===== src/rtl/gen_reg_file_if.sv =====
`default_nettype none
// ============================================================================
// Module      : gen_reg_file_if
// Description : Control-FSM to register-file strobe/data bundle.
// Revision    : 1.0 - initial release
// ============================================================================
interface gen_reg_file_if;
    logic [1:0]  gen_sel;
    logic        gen_lr_sel;
    logic        gen_wr;
    logic        gen_oe;
    logic [7:0]  data_in;
    logic [7:0]  data_out;
    logic        data_oe;
    logic        pair_ld;
    logic        pair_oe;
    logic        pair_inc;
    logic        pair_dec;
    logic [15:0] addr_in;
    logic [15:0] addr_out;
    logic        addr_oe;
    logic        op_conflict;

    modport master (
        output gen_sel, gen_lr_sel, gen_wr, gen_oe, data_in,
        output pair_ld, pair_oe, pair_inc, pair_dec, addr_in,
        input  data_out, data_oe, addr_out, addr_oe, op_conflict
    );

    modport slave (
        input  gen_sel, gen_lr_sel, gen_wr, gen_oe, data_in,
        input  pair_ld, pair_oe, pair_inc, pair_dec, addr_in,
        output data_out, data_oe, addr_out, addr_oe, op_conflict
    );
endinterface
`default_nettype wire


===== src/rtl/gen_reg_file.sv =====
`default_nettype none
// ============================================================================
// Module      : gen_reg_file
// Description : SM83 BC/DE/HL/SP register file with byte and pair access.
// Revision    : 1.0 - initial release
// ============================================================================
module gen_reg_file #(
    parameter logic [15:0] BC_RST = 16'h0013,
    parameter logic [15:0] DE_RST = 16'h00D8,
    parameter logic [15:0] HL_RST = 16'h014D,
    parameter logic [15:0] SP_RST = 16'hFFFE
) (
    input  wire logic       clk,
    input  wire logic       rst,
    gen_reg_file_if.slave   bus
);

    localparam logic [1:0] c_BC = 2'd0;
    localparam logic [1:0] c_DE = 2'd1;
    localparam logic [1:0] c_HL = 2'd2;
    localparam logic [1:0] c_SP = 2'd3;

    logic [15:0] r_pair [4];
    logic [7:0]  r_data_out;
    logic        r_data_oe;
    logic        r_op_conflict;

    logic [15:0] w_sel_pair;
    logic [7:0]  w_sel_byte;
    logic [2:0]  w_op_count;

    assign w_sel_pair = r_pair[bus.gen_sel];
    assign w_sel_byte = bus.gen_lr_sel ? w_sel_pair[7:0] : w_sel_pair[15:8];
    assign w_op_count = {2'b00, bus.pair_ld} + {2'b00, bus.gen_wr}
                      + {2'b00, bus.pair_inc} + {2'b00, bus.pair_dec};

    always_ff @(posedge clk) begin
        if (rst) begin
            r_pair[c_BC]  <= BC_RST;
            r_pair[c_DE]  <= DE_RST;
            r_pair[c_HL]  <= HL_RST;
            r_pair[c_SP]  <= SP_RST;
            r_data_out    <= 8'h00;
            r_data_oe     <= 1'b0;
            r_op_conflict <= 1'b0;
        end else begin
            // One op per edge; inc and dec together cancel rather than pick one.
            if (bus.pair_ld) begin
                r_pair[bus.gen_sel] <= bus.addr_in;
            end else if (bus.gen_wr) begin
                if (bus.gen_lr_sel) begin
                    r_pair[bus.gen_sel] <= {w_sel_pair[15:8], bus.data_in};
                end else begin
                    r_pair[bus.gen_sel] <= {bus.data_in, w_sel_pair[7:0]};
                end
            end else if (bus.pair_inc && !bus.pair_dec) begin
                r_pair[bus.gen_sel] <= w_sel_pair + 16'd1;
            end else if (bus.pair_dec && !bus.pair_inc) begin
                r_pair[bus.gen_sel] <= w_sel_pair - 16'd1;
            end

            // Read samples the pre-write byte, giving old-value read-during-write.
            if (bus.gen_oe) begin
                r_data_out <= w_sel_byte;
            end
            r_data_oe     <= bus.gen_oe;
            r_op_conflict <= (w_op_count >= 3'd2);
        end
    end

    assign bus.data_out    = r_data_out;
    assign bus.data_oe     = r_data_oe;
    assign bus.op_conflict = r_op_conflict;
    assign bus.addr_out    = w_sel_pair;
    assign bus.addr_oe     = bus.pair_oe;

endmodule
`default_nettype wire


===== src/flat_wrapper.sv =====
// flat-port wrapper written by rule: the top's interface ports become plain ports
module gen_reg_file_flat 
#(
    parameter logic [15:0] BC_RST = 16'h0013,
    parameter logic [15:0] DE_RST = 16'h00D8,
    parameter logic [15:0] HL_RST = 16'h014D,
    parameter logic [15:0] SP_RST = 16'hFFFE
)
  (clk, rst, bus_gen_sel, bus_gen_lr_sel, bus_gen_wr, bus_gen_oe, bus_data_in, bus_pair_ld, bus_pair_oe, bus_pair_inc, bus_pair_dec, bus_addr_in, bus_data_out, bus_data_oe, bus_addr_out, bus_addr_oe, bus_op_conflict);
  gen_reg_file_if bus_i ();
  input  wire logic clk;
  input  wire logic rst;
  input wire logic [$bits(bus_i.gen_sel)-1:0] bus_gen_sel;
  input wire logic [$bits(bus_i.gen_lr_sel)-1:0] bus_gen_lr_sel;
  input wire logic [$bits(bus_i.gen_wr)-1:0] bus_gen_wr;
  input wire logic [$bits(bus_i.gen_oe)-1:0] bus_gen_oe;
  input wire logic [$bits(bus_i.data_in)-1:0] bus_data_in;
  input wire logic [$bits(bus_i.pair_ld)-1:0] bus_pair_ld;
  input wire logic [$bits(bus_i.pair_oe)-1:0] bus_pair_oe;
  input wire logic [$bits(bus_i.pair_inc)-1:0] bus_pair_inc;
  input wire logic [$bits(bus_i.pair_dec)-1:0] bus_pair_dec;
  input wire logic [$bits(bus_i.addr_in)-1:0] bus_addr_in;
  output wire logic [$bits(bus_i.data_out)-1:0] bus_data_out;
  output wire logic [$bits(bus_i.data_oe)-1:0] bus_data_oe;
  output wire logic [$bits(bus_i.addr_out)-1:0] bus_addr_out;
  output wire logic [$bits(bus_i.addr_oe)-1:0] bus_addr_oe;
  output wire logic [$bits(bus_i.op_conflict)-1:0] bus_op_conflict;
  assign bus_i.gen_sel = bus_gen_sel;
  assign bus_i.gen_lr_sel = bus_gen_lr_sel;
  assign bus_i.gen_wr = bus_gen_wr;
  assign bus_i.gen_oe = bus_gen_oe;
  assign bus_i.data_in = bus_data_in;
  assign bus_i.pair_ld = bus_pair_ld;
  assign bus_i.pair_oe = bus_pair_oe;
  assign bus_i.pair_inc = bus_pair_inc;
  assign bus_i.pair_dec = bus_pair_dec;
  assign bus_i.addr_in = bus_addr_in;
  assign bus_data_out = bus_i.data_out;
  assign bus_data_oe = bus_i.data_oe;
  assign bus_addr_out = bus_i.addr_out;
  assign bus_addr_oe = bus_i.addr_oe;
  assign bus_op_conflict = bus_i.op_conflict;
  gen_reg_file #(.BC_RST(BC_RST), .DE_RST(DE_RST), .HL_RST(HL_RST), .SP_RST(SP_RST)) u_core (.clk(clk), .rst(rst), .bus(bus_i));
endmodule

===== config.mk =====
export PLATFORM = asap7
export DESIGN_NAME = gen_reg_file_flat
export DESIGN_NICKNAME = d
export VERILOG_FILES = /design/src/rtl/gen_reg_file_if.sv /design/src/rtl/gen_reg_file.sv /design/src/flat_wrapper.sv
export SDC_FILE = /design/constraint.sdc
export NUM_CORES = 1
export LEC_CHECK = 0
export ABC_AREA = 1
export ABC_CLOCK_PERIOD_IN_PS = 325
export BUFFER_PORTS_ARGS = -buffer_cell BUFx4_ASAP7_75t_R
export CORE_MARGIN = 0.5
export CORE_UTILIZATION = 60
export CORNER = TC
export CTS_CLUSTER_SIZE = 24
export DETAILED_ROUTE_END_ITERATION = 8
export PLACE_DENSITY_LB_ADDON = 0.2
export SLEW_MARGIN = 20
export SYNTH_ARGS = -nofsm -noshare
export SYNTH_HDL_FRONTEND = slang
export SYNTH_SLANG_ARGS = --single-unit

===== constraint.sdc =====
# times in ps, capacitances in fF
create_clock -name clk -period 325 [get_ports clk]
set_input_delay 16.25 -clock clk [delete_from_list [all_inputs] [get_ports clk]]
set_output_delay 16.25 -clock clk [all_outputs]
set_load 5 [all_outputs]

==> results of run 1 <==
final timing paths:
kind	start	to	slack, ps	cells after the start
setup / recovery	u_core.r_pair[1][1]	u_core.r_pair[2][15]	6	10
hold / removal	bus_gen_wr	u_core.bus.op_conflict	3	4
setup reg to reg	u_core.r_pair[1][1]	u_core.r_pair[2][15]	6	10
hold reg to reg	u_core.r_pair[2][7]	u_core.r_pair[2][7]	57	1
Yosys cell counts (all sizes together):
master and instances:
NAND3 4, AO221 4, AOI21 41, AND4 3
OR3 30, MAJ 1, OA211 10, NOR2 125
AO22 8, OAI21 75, INV 46, NAND2 46
NOR3 8, AND3 3, OAI22 22, BUF 36
AOI22 12, XOR2 6, AOI221 2, AND2 36
OA22 1, AO21 40, DFFHQN 74, OA21 10
per-layer routing:
| metal | share of wire [%] | vias to the layer above | GRT usage [%] | wire length (um) |
|---|---|---|---|---|
| M5 | 1.4 | 2 | 2.62 | 27 |
| M7 | 0 | - | 0 | 0 |
| M2 | 36 | 3552 | 36.7 | 701 |
| M3 | 50 | 464 | 31.2 | 980 |
| M1 | - | 2484 | - | - |
| M4 | 13 | 42 | 2.95 | 245 |
| M6 | 0 | 0 | 0 | 0 |
power by group:
| part | internal (W) | total, W | leakage, nW | switching (W) |
|---|---|---|---|---|
| logic | 0.000143 | 0.000333 | 67.3 | 0.000190 |
| registers | 0.000302 | 0.000319 | 16.5 | 0.0000171 |
| clock network | 0.0000998 | 0.000197 | 2.40 | 0.0000975 |
| total | 0.000545 | 0.000850 | 86.2 | 0.000305 |
registers in the layout, indices dropped and copies added (netlist names):
signal	cells
u_core.bus.data_oe	1
u_core.bus.op_conflict	1
u_core.r_pair	64
u_core.bus.data_out	8
per-stage QoR:
stage          hold slack, ps  setup slack (ps)  instance area (um2)
6_report                 3.16              5.52                 99.6
5_1_grt                 0.875             -3.01                 99.6
4_1_cts                  1.57              5.07                 98.2
3_5_place_dp             32.6             -18.0                 96.1
3_3_place_gp             32.6             -13.9                 96.1
2_1_floorplan            36.9              8.30                 82.3
cell families (layout without fill, tap and decap cells):
kind of cell	after synthesis	in the layout	synth area share (%)
AOI/OAI and AO/OA	225	225	32.0
buffers and inverters	82	235	7.99
adders and majority gates	1	1	0.159
xor gates and xnor gates	6	6	1.20
and+or+nand+nor	255	255	32.4
DFF	74	74	26.2
worst min-delay path, cell delays in order:
cell and delay [ps]:
BUFx4_ASAP7_75t_R 23, NOR2x1_ASAP7_75t_R 13, AO21x1_ASAP7_75t_R 20, AOI21x1_ASAP7_75t_R 10
area by class of cell:
class	count	area, um2
Tap cell	86	2.51
Multi-Input combinational cell	487	54.3
Timing Repair Buffer	173	17.0
Clock buffer	14	1.72
Fill cell	678	35.8
Inverter	46	2.39
Sequential cell	74	21.6
Clock inverter	2	0.175
placed cells by master, fill, tap and decap left out, types with 2 or more instances in the layout:
master                netlist  layout
DFFHQNx1_ASAP7_75t_R       74      74
AND2x2_ASAP7_75t_R         32      32
INVx1_ASAP7_75t_R          40      40
NAND2x2_ASAP7_75t_R         7       7
OAI22x1_ASAP7_75t_R        22      22
NOR2x1_ASAP7_75t_R         81      80
OA211x2_ASAP7_75t_R        10      10
BUFx6f_ASAP7_75t_R          3      11
INVx11_ASAP7_75t_R          2       2
OAI21x1_ASAP7_75t_R        75      75
AND2x4_ASAP7_75t_R          4       4
BUFx10_ASAP7_75t_R          0       3
NAND2x1_ASAP7_75t_R        39      39
AO22x1_ASAP7_75t_R          8       8
AO221x1_ASAP7_75t_R         4       4
BUFx3_ASAP7_75t_R          11     100
AOI21x1_ASAP7_75t_R        41      41
AND4x1_ASAP7_75t_R          3       3
OR3x1_ASAP7_75t_R          30      30
AO21x1_ASAP7_75t_R         40      40
NOR2x2_ASAP7_75t_R         44      45
BUFx2_ASAP7_75t_R          15       3
XOR2x2_ASAP7_75t_R          4       4
AOI221x1_ASAP7_75t_R        2       2
INVx2_ASAP7_75t_R           3       3
NAND3x1_ASAP7_75t_R         3       3
BUFx4_ASAP7_75t_R           0      68
XOR2x1_ASAP7_75t_R          2       2
AOI22x1_ASAP7_75t_R        12      12
OA21x2_ASAP7_75t_R         10      10
AND3x1_ASAP7_75t_R          2       2
NOR3x1_ASAP7_75t_R          7       7
what timing repair did:
| action | in CTS | in global routing |
|---|---|---|
| hold buffers | 2 | 0 |
| setup buffers | 0 | 15 |
| hold endpoints to repair | 9 | 0 |
| endpoints found under the setup margin | 0 | 32 |
| resized for setup | 0 | 1 |
==> flow_summary_export.csv, run 1 <==
group,metric,value,unit
sta,final_min_period_over_clock_period,98.3,%
cts,clock_latency,66,ps
cells_and_area,final_core_utilization,73.5,%
synth,synth_seq_cells,74,
drt,drc,0,
sta,worst-slew-pin-transition,104,ps
cts,numCtsBuffers,9,
power_and_ir_drop,total_leakage_power,86.2,nW
drt,detailroute.via_count,6544,
worst_hold_path,timing.hold.worst.class,"in2reg",
setup_path,worstSetupStartpointType,"flop",
drt,initialDrtViolationCount,95,
global_routing,grt_start_max_net_pins,34,
cells_and_area,layout-drive-gt1-share,39.2,%
cts,clock_sinks,74,
floorplanning,initial_utilization,60.8,%
sta,rsz0062_at_grt,"yes",
sta,worst_slew_margin_relative_to_its_limit,67.4,%
drt,via_per_inst,7.42,
setup_path,cpPeakStageDelay,61,ps
global_routing,grt_overflow_total,0,
synth,mappedNetlistArea,82.3,um2
cts,clk_transition_reported_paths,25,ps
floorplanning,row_count,43,
cells_and_area,finish.cell_count_without_fillers,882,
drt,routedWlPerCell,2.22,um
setup_path,worst_ep_required_time,377,ps
run,maxCapViolations,0,
synth,yosys.area.top_type_share,26.2,%
sta,clock_skew,4.62,ps
synth,mappedNetlistNets,678,
setup_path,critical-path-top-delay-family,"simple AND/OR/NAND/NOR gates",
global_routing,global_route_wire_length_before_repair,3050,um
setup_path,critical_path_class,"reg2reg",
cts,cts-root-buf,"BUFx4_ASAP7_75t_R",
sta,setup_total_negative_slack,0,ps
floorplanning,design.core.area,135,um2
sta,timing.final.crit_period,319,ps
floorplanning,die-height,12.7,um
synth,synth.yosys.warnings,1,
synth,synth_cell_type_count,38,
setup_path,timing.critical_path.fanout_max,4,
sta,maximum_frequency_from_static_timing_analysis,3130,MHz
setup_path,worstPathBufferInverterCount,0,
floorplanning,dieArea,162,um2
sta,finalSetupViolCount,0,
global_routing,grt.total_usage,15.2,%
setup_path,timing.critical_path.cells,"NOR2x1, OAI22x1, NAND2x1, NOR2x1, NAND2x2, NOR3x1, AND2x2, OAI21x1, NOR2x2, OAI21x1",
cts,cts_max_level,3,
cts,tritoncts_clock_tree,"done",
cells_and_area,synthToLayoutAreaGrowth,20.9,%
synth,synth_cells,643,
synth,post-synth-top-area-cell,"DFFHQNx1_ASAP7_75t_R",
drt,drt_pass1_iterations,4,
setup_path,worstPathArrival,372,ps
placement,port_buffers,59,
drt,drt_wl_total,1950,um
status,run_status,"completed",
synth,syn_avg_cell_area,0.128,um2
power_and_ir_drop,vdd_ir_drop_max,0.00415,V
drt,antenna_violating_nets_post_route,0,
setup_path,cp_slowest_cell,"DFFHQNx1_ASAP7_75t_R",
synth,synth.top_cells.by_area,"DFFHQNx1_ASAP7_75t_R 26%, OAI21x1_ASAP7_75t_R 11%, NOR2x1_ASAP7_75t_R 8.6%, NOR2x2_ASAP7_75t_R 7.8%, AOI21x1_ASAP7_75t_R 5.8%",
placement,place.detailed.instances,849,
sta,slew_viol_final,0,
global_routing,grt_pass1_vias,5871,
power_and_ir_drop,power.total,0.000850,W
sta,report.final.hold_viol_count,0,
synth,register_area_share_after_synthesis,26.2,%
floorplanning,die_w,12.7,um
setup_path,critPathCaptureType,"flop",
placement,gp_congestion,0.613,
floorplanning,ioPinCount,62,
cells_and_area,final_net_count,826,
cts,cts_max_path_buffers,2,
power_and_ir_drop,power_density,8530,nW/um2
placement,dpl.hpwl,1540,um
cells_and_area,n_antenna_cell,0,
Note: power is estimated with default switching activity, not from simulation.
==> run 2: changes to the inputs <==
Settings changed: CORE_UTILIZATION 60 to 55.
==> run 2 against run 1 <==
  * Hold slack improved by 0.76 ps
  * Via count fell by 3.0%
  * Largest cell class unchanged
  * First-iteration DRC count fell by 31%
  * Combinational power fell by 4%
  * Global-route usage fell by 1.6 points
  * Non-clock buffer count fell by 15
  * Critical path type unchanged
  * Clock-buffer cell count fell by 2
==> flow_summary_export.csv, run 2 (same netlist as run 1, synthesis figures left out) <==
group,metric,value,unit
setup_path,critical-path-top-delay-family,"compound AO/OA/AOI/OAI gates",
cells_and_area,max_flop_register,"u_core.r_pair",
status,run_status,"completed",
sta,finalSetupViolCount,0,
setup_path,cp_slowest_cell,"DFFHQNx1_ASAP7_75t_R",
floorplanning,die_w,13.2,um
sta,worst_slew_margin_relative_to_its_limit,68.8,%
global_routing,global_route_wire_length_before_repair,2980,um
sta,slew_viol_final,0,
sta,timing.final.crit_period,318,ps
cells_and_area,final_cell_mix,"86 x BUFx3_ASAP7_75t_R, 80 x NOR2x1_ASAP7_75t_R, 75 x OAI21x1_ASAP7_75t_R, 74 x DFFHQNx1_ASAP7_75t_R, 68 x BUFx4_ASAP7_75t_R",
setup_path,timing.critical_path.fanout_max,4,
sta,report.final.hold_viol_count,0,
drt,drt_wl_total,1890,um
setup_path,timing.critical_path.cells,"NOR2x1, OAI22x1, NOR2x2, BUFx3, NAND3x1, XOR2x2, OAI22x1, AOI21x1, AOI21x1",
placement,dpl.hpwl,1530,um
cells_and_area,largest_register_ffs,64,
setup_path,critical_path_class,"reg2reg",
sta,worst-slew-pin-transition,100,ps
sta,clock_skew,4.06,ps
setup_path,worstPathArrival,369,ps
global_routing,grt_start_max_net_pins,34,
cells_and_area,synthToLayoutAreaGrowth,18.6,%
setup_path,worstSetupStartpointType,"flop",
floorplanning,initial_utilization,55.8,%
run,maxCapViolations,0,
global_routing,grt.total_usage,13.5,%
power_and_ir_drop,total_leakage_power,82.9,nW
setup_path,worst_ep_required_time,377,ps
drt,antenna_violating_nets_post_route,0,
cts,clk_transition_reported_paths,24,ps
setup_path,worstPathBufferInverterCount,1,
drt,detailroute.via_count,6346,
floorplanning,dieArea,175,um2
drt,drt_pass1_iterations,4,
cts,clock_sinks,74,
global_routing,grt_overflow_total,0,
cells_and_area,layout-drive-gt1-share,38.1,%
cts,tritoncts_clock_tree,"done",
cts,cts_max_level,3,
setup_path,cpPeakStageDelay,63,ps
sta,hold_slack,3.92,ps
drt,initialDrtViolationCount,66,
cts,numCtsBuffers,9,
sta,maximum_frequency_from_static_timing_analysis,3150,MHz
cts,cts-root-buf,"BUFx4_ASAP7_75t_R",
floorplanning,die-height,13.2,um
floorplanning,row_count,45,
sta,final_min_period_over_clock_period,97.7,%
power_and_ir_drop,vdd_ir_drop_max,0.00245,V
drt,drc,0,
placement,port_buffers,59,
global_routing,grt_pass1_vias,5775,
cells_and_area,final_net_count,811,
worst_hold_path,timing.hold.worst.class,"in2reg",
cells_and_area,layout_commonest_cell,"BUFx3_ASAP7_75t_R",
cts,clock_latency,65,ps
cts,cts_max_path_buffers,2,
drt,routedWlPerCell,2.17,um
cells_and_area,n_antenna_cell,0,
cells_and_area,filler_cell_count,767,
floorplanning,design.core.area,148,um2
sta,setup_total_negative_slack,0,ps
drt,via_per_inst,7.29,
placement,gp_congestion,0.612,
floorplanning,ioPinCount,62,
power_and_ir_drop,power_density,8370,nW/um2
setup_path,critPathCaptureType,"flop",
## run 2: cell count changes in the layout (fill, tap and decap cells not counted)
cell / previous run / this run
BUFx10_ASAP7_75t_R: 3 / 1
BUFx2_ASAP7_75t_R: 3 / 5
BUFx24_ASAP7_75t_R: 1 / 0
BUFx3_ASAP7_75t_R: 100 / 86
BUFx6f_ASAP7_75t_R: 11 / 9
INVx5_ASAP7_75t_R: 1 / 2
NAND2x1_ASAP7_75t_R: 39 / 38
NAND2x2_ASAP7_75t_R: 7 / 8
## run 2: layout make-up
cell class              count  area [um2]  area share [%]
inverters                  46        2.39            2.45
clock buffers              12        1.31            1.34
multi-input cells         487        54.3            55.6
repair buffers            158        15.1            15.5
well taps                  90        2.62            2.69
flip-flops and latches     74        21.6            22.1
clock inverters             3       0.277           0.284
## run 2: where the power goes
part	internal (W)	total, W	switching, W
logic	0.000135	0.000321	0.000186
registers	0.000302	0.000320	0.0000174
clock network	0.0000763	0.000176	0.000100
## run 2: final timing paths
path | startpoint | end | slack [ps] | cells past startpoint
worst max register to register | u_core.r_pair[1][1] | u_core.r_pair[3][6] | 7 | 9
worst max-delay path | u_core.r_pair[1][1] | u_core.r_pair[3][6] | 7 | 9
worst min register to register | u_core.r_pair[2][7] | u_core.r_pair[2][7] | 57 | 1
worst min-delay path | bus_gen_lr_sel | u_core.bus.data_out[7] | 4 | 3
## run 2: stage by stage
step	area [um2]	instances	power, W	setup slack, ps	utilization [%]
final	97.6	870	0.000817	7.39	66.1
after global routing	97.6	870	0.000839	-0.164	66.1
after CTS	97.2	866	0.000816	5.42	65.8
after detailed placement	95.4	848	0.000648	-17.6	64.6
after global placement	95.4	848	0.000645	-13.1	64.6
after floorplan	82.3	643	0.000563	8.30	-
## run 2: what timing repair did
action | in CTS | in global routing
hold buffers | 3 | 1
hold endpoints to repair | 9 | 1
resized for setup | 0 | 2
endpoints found under the setup margin | 0 | 32
setup buffers | 0 | 3
## run 2: worst register-to-register path: stages, from the launching register on
cell and delay [ps]:
DFFHQNx1_ASAP7_75t_R 63, NOR2x1_ASAP7_75t_R 24, OAI22x1_ASAP7_75t_R 38, NOR2x2_ASAP7_75t_R 28, BUFx3_ASAP7_75t_R 28, NAND3x1_ASAP7_75t_R 26, XOR2x2_ASAP7_75t_R 35, OAI22x1_ASAP7_75t_R 18
AOI21x1_ASAP7_75t_R 26, AOI21x1_ASAP7_75t_R 19
## run 2: per-layer routing
metal | part of all wire [%] | track usage [%] | wire (um)
M2 | 38 | 32.8 | 715
M3 | 50 | 27.4 | 936
M4 | 11 | 2.80 | 210
M5 | 1.2 | 2.45 | 22
M6 | 0 | 0 | 0
M7 | 0 | 0 | 0
==> run 3: changes to the inputs <==
Settings changed: ABC_CLOCK_PERIOD_IN_PS 325 to 400, CORE_ASPECT_RATIO set to 0.9.
Clock period 325 ps to 400 ps, I/O delays scaled along.
==> run 3 against run 2 <==
  * Register-to-register slack gained 49 ps
  * Flip-flop and latch count did not move
  * Cell count shrank 10%
  * Critical endpoint is now u_core.r_pair[0][9]
  * Routed wire length grew 2.3%
==> flow_summary_export.csv, run 3 (same netlist as run 1, synthesis figures left out) <==
group,metric,value,unit
cts,cts_max_level,3,
cts,clk_transition_reported_paths,23,ps
status,run_status,"completed",
sta,setup_total_negative_slack,0,ps
sta,layout_setup_ws,55.9,ps
placement,port_buffers,59,
sta,worst_slew_margin_relative_to_its_limit,42.7,%
sta,maximum_frequency_from_static_timing_analysis,2910,MHz
sta,timing.final.crit_period,344,ps
setup_path,cpPeakStageDelay,63,ps
cells_and_area,layout-drive-gt1-share,30.4,%
worst_hold_path,timing.hold.worst.class,"in2reg",
drt,via_per_inst,8.03,
setup_path,rr_worst_depth,10,
cts,tritoncts_clock_tree,"done",
cells_and_area,max_flop_register,"u_core.r_pair",
placement,dpl.hpwl,1470,um
drt,drt_wl_total,1930,um
drt,initialDrtViolationCount,128,
floorplanning,die-height,12.6,um
floorplanning,dieArea,175,um2
drt,drc,0,
cells_and_area,filler_cell_count,773,
power_and_ir_drop,power_density,7050,nW/um2
placement,gp_congestion,0.614,
setup_path,timing.critical_path.fanout_max,5,
setup_path,launch_point_of_the_worst_reg_to_reg_path,"u_core.r_pair[1][0]",
worst_hold_path,min_delay_src,"bus_gen_lr_sel",
cts,cts_repair_resize_count,0,
power_and_ir_drop,total_leakage_power,71.3,nW
cells_and_area,final_cell_mix,"81 x NOR2x1_ASAP7_75t_R, 75 x OAI21x1_ASAP7_75t_R, 74 x DFFHQNx1_ASAP7_75t_R, 68 x BUFx4_ASAP7_75t_R, 44 x NOR2x2_ASAP7_75t_R",
floorplanning,ioPinCount,62,
placement,place.detailed.instances,764,
drt,drt_pass1_iterations,4,
cts,cts-root-buf,"BUFx4_ASAP7_75t_R",
setup_path,critPathCaptureType,"flop",
setup_path,worstSetupStartpointType,"flop",
cts,clock_sinks,74,
sta,worst-slew-pin-transition,183,ps
global_routing,grt.m3_usage,26.5,%
worst_hold_path,worst_hold_path.endpoint,"u_core.bus.data_out[7]",
sta,clock_skew,3.83,ps
setup_path,worst_ep_required_time,448,ps
global_routing,grt_overflow_total,0,
sta,hold_slack,7.80,ps
worst_hold_path,worst_hold_path.num_cells,3,
global_routing,grt_pass1_vias,5710,
cts,cts_max_path_buffers,2,
cts,clock_latency,65,ps
global_routing,grt_start_max_net_pins,35,
setup_path,critical-path-top-delay-family,"simple AND/OR/NAND/NOR gates",
setup_path,critical_path_class,"reg2reg",
global_routing,grt_use_m4,3.26,%
floorplanning,design.core.area,146,um2
power_and_ir_drop,vdd_ir_drop_max,0.00262,V
cells_and_area,layout_commonest_cell,"NOR2x1_ASAP7_75t_R",
setup_path,worstPathBufferInverterCount,0,
global_routing,global_route_wire_length_before_repair,2970,um
global_routing,grt.total_usage,13.7,%
floorplanning,initial_utilization,56.5,%
setup_path,worst-r2r-setup-slack,56,ps
sta,rsz0062_at_grt,"no",
floorplanning,die_w,13.9,um
drt,detailroute.via_count,6270,
setup_path,timing.critical_path.cells,"NOR2x1, OAI22x1, NOR2x2, NAND2x2, NOR2x1, AOI21x1, OAI21x1, AOI21x1, NOR2x2, OAI21x1",
setup_path,worstPathArrival,392,ps
global_routing,global_route.usage.m2,33.5,%
sta,final_min_period_over_clock_period,86.0,%
sta,slew_viol_final,0,
setup_path,cp_slowest_cell,"DFFHQNx1_ASAP7_75t_R",
cells_and_area,finish.cell_count_without_fillers,781,
cells_and_area,synthToLayoutAreaGrowth,8.83,%
setup_path,timing.rr.end,"u_core.r_pair[0][9]",
drt,antenna_violating_nets_post_route,0,
run,maxCapViolations,0,
power_and_ir_drop,power.total,0.000632,W
sta,report.final.hold_viol_count,0,
drt,routedWlPerCell,2.47,um
cells_and_area,final_net_count,728,
placement,placement.setup.worst_slack,24.0,ps
sta,finalSetupViolCount,0,
cts,numCtsBuffers,9,
cells_and_area,largest_register_ffs,64,
floorplanning,row_count,42,
cells_and_area,n_antenna_cell,0,
global_routing,layer_with_the_highest_usage_after_global_routing,"M2",
run 3: changes by cell type in the layout (fill, tap and decap cells not counted), sizes merged:
cell | previous run | this run
BUF | 170 | 89
INV | 49 | 47
run 3: how the worst max path moves through the flow:
stage | from | end | slack, ps | depth (start not counted)
2_1_floorplan | bus_gen_sel[0] | u_core.r_pair[1][12] | 80 | 14
4_1_cts | u_core.r_pair[1][0] | u_core.r_pair[0][9] | 59 | 10
3_3_place_gp | bus_gen_sel[0] | u_core.r_pair[3][15] | 26 | 12
6_report | u_core.r_pair[1][0] | u_core.r_pair[0][9] | 56 | 10
3_5_place_dp | bus_gen_sel[1] | u_core.r_pair[3][9] | 24 | 12
5_1_grt | u_core.r_pair[1][2] | u_core.r_pair[1][9] | 43 | 10
run 3: timing repair:
action | 4_1_cts | 5_1_grt
setup buffers | 0 | 0
endpoints found under the hold margin | 9 | 0
endpoints found under the setup margin | 0 | 0
hold buffers | 2 | 0
run 3: metal layers:
| layer | wire length [um] | up-vias |
|---|---|---|
| M6 | 0 | 0 |
| M5 | 51 | 0 |
| M2 | 716 | 3454 |
| M7 | 0 | - |
| M3 | 931 | 461 |
| M1 | - | 2285 |
| M4 | 228 | 70 |
run 3: stage by stage:
step	area [um2]	util (%)
final	89.6	61.5
after global routing	89.6	61.5
after CTS	89.6	61.5
after detailed placement	87.9	60.3
after global placement	87.9	60.3
after floorplan	82.3	-
run 3: area by class of cell:
type	count	area, um2	area share, %
Multi-Input combinational cell	487	54.2	60.5
Sequential cell	74	21.6	24.1
Timing Repair Buffer	75	7.45	8.31
Tap cell	84	2.45	2.73
Inverter	46	2.39	2.67
Clock buffer	14	1.46	1.63
Clock inverter	1	0.102	0.114
run 3: worst register-to-register path: stages, from the launching register on:
cell and delay (ps):
DFFHQNx1_ASAP7_75t_R 63, NOR2x1_ASAP7_75t_R 25, OAI22x1_ASAP7_75t_R 43, NOR2x2_ASAP7_75t_R 37, NAND2x2_ASAP7_75t_R 37, NOR2x1_ASAP7_75t_R 31
AOI21x1_ASAP7_75t_R 20, OAI21x1_ASAP7_75t_R 12, AOI21x1_ASAP7_75t_R 21, NOR2x2_ASAP7_75t_R 23, OAI21x1_ASAP7_75t_R 16
run 3: power breakdown:
group,internal (W),switching [W]
clock network,0.0000642,0.0000761
logic,0.0000851,0.000147
registers,0.000246,0.0000143
total,0.000395,0.000237
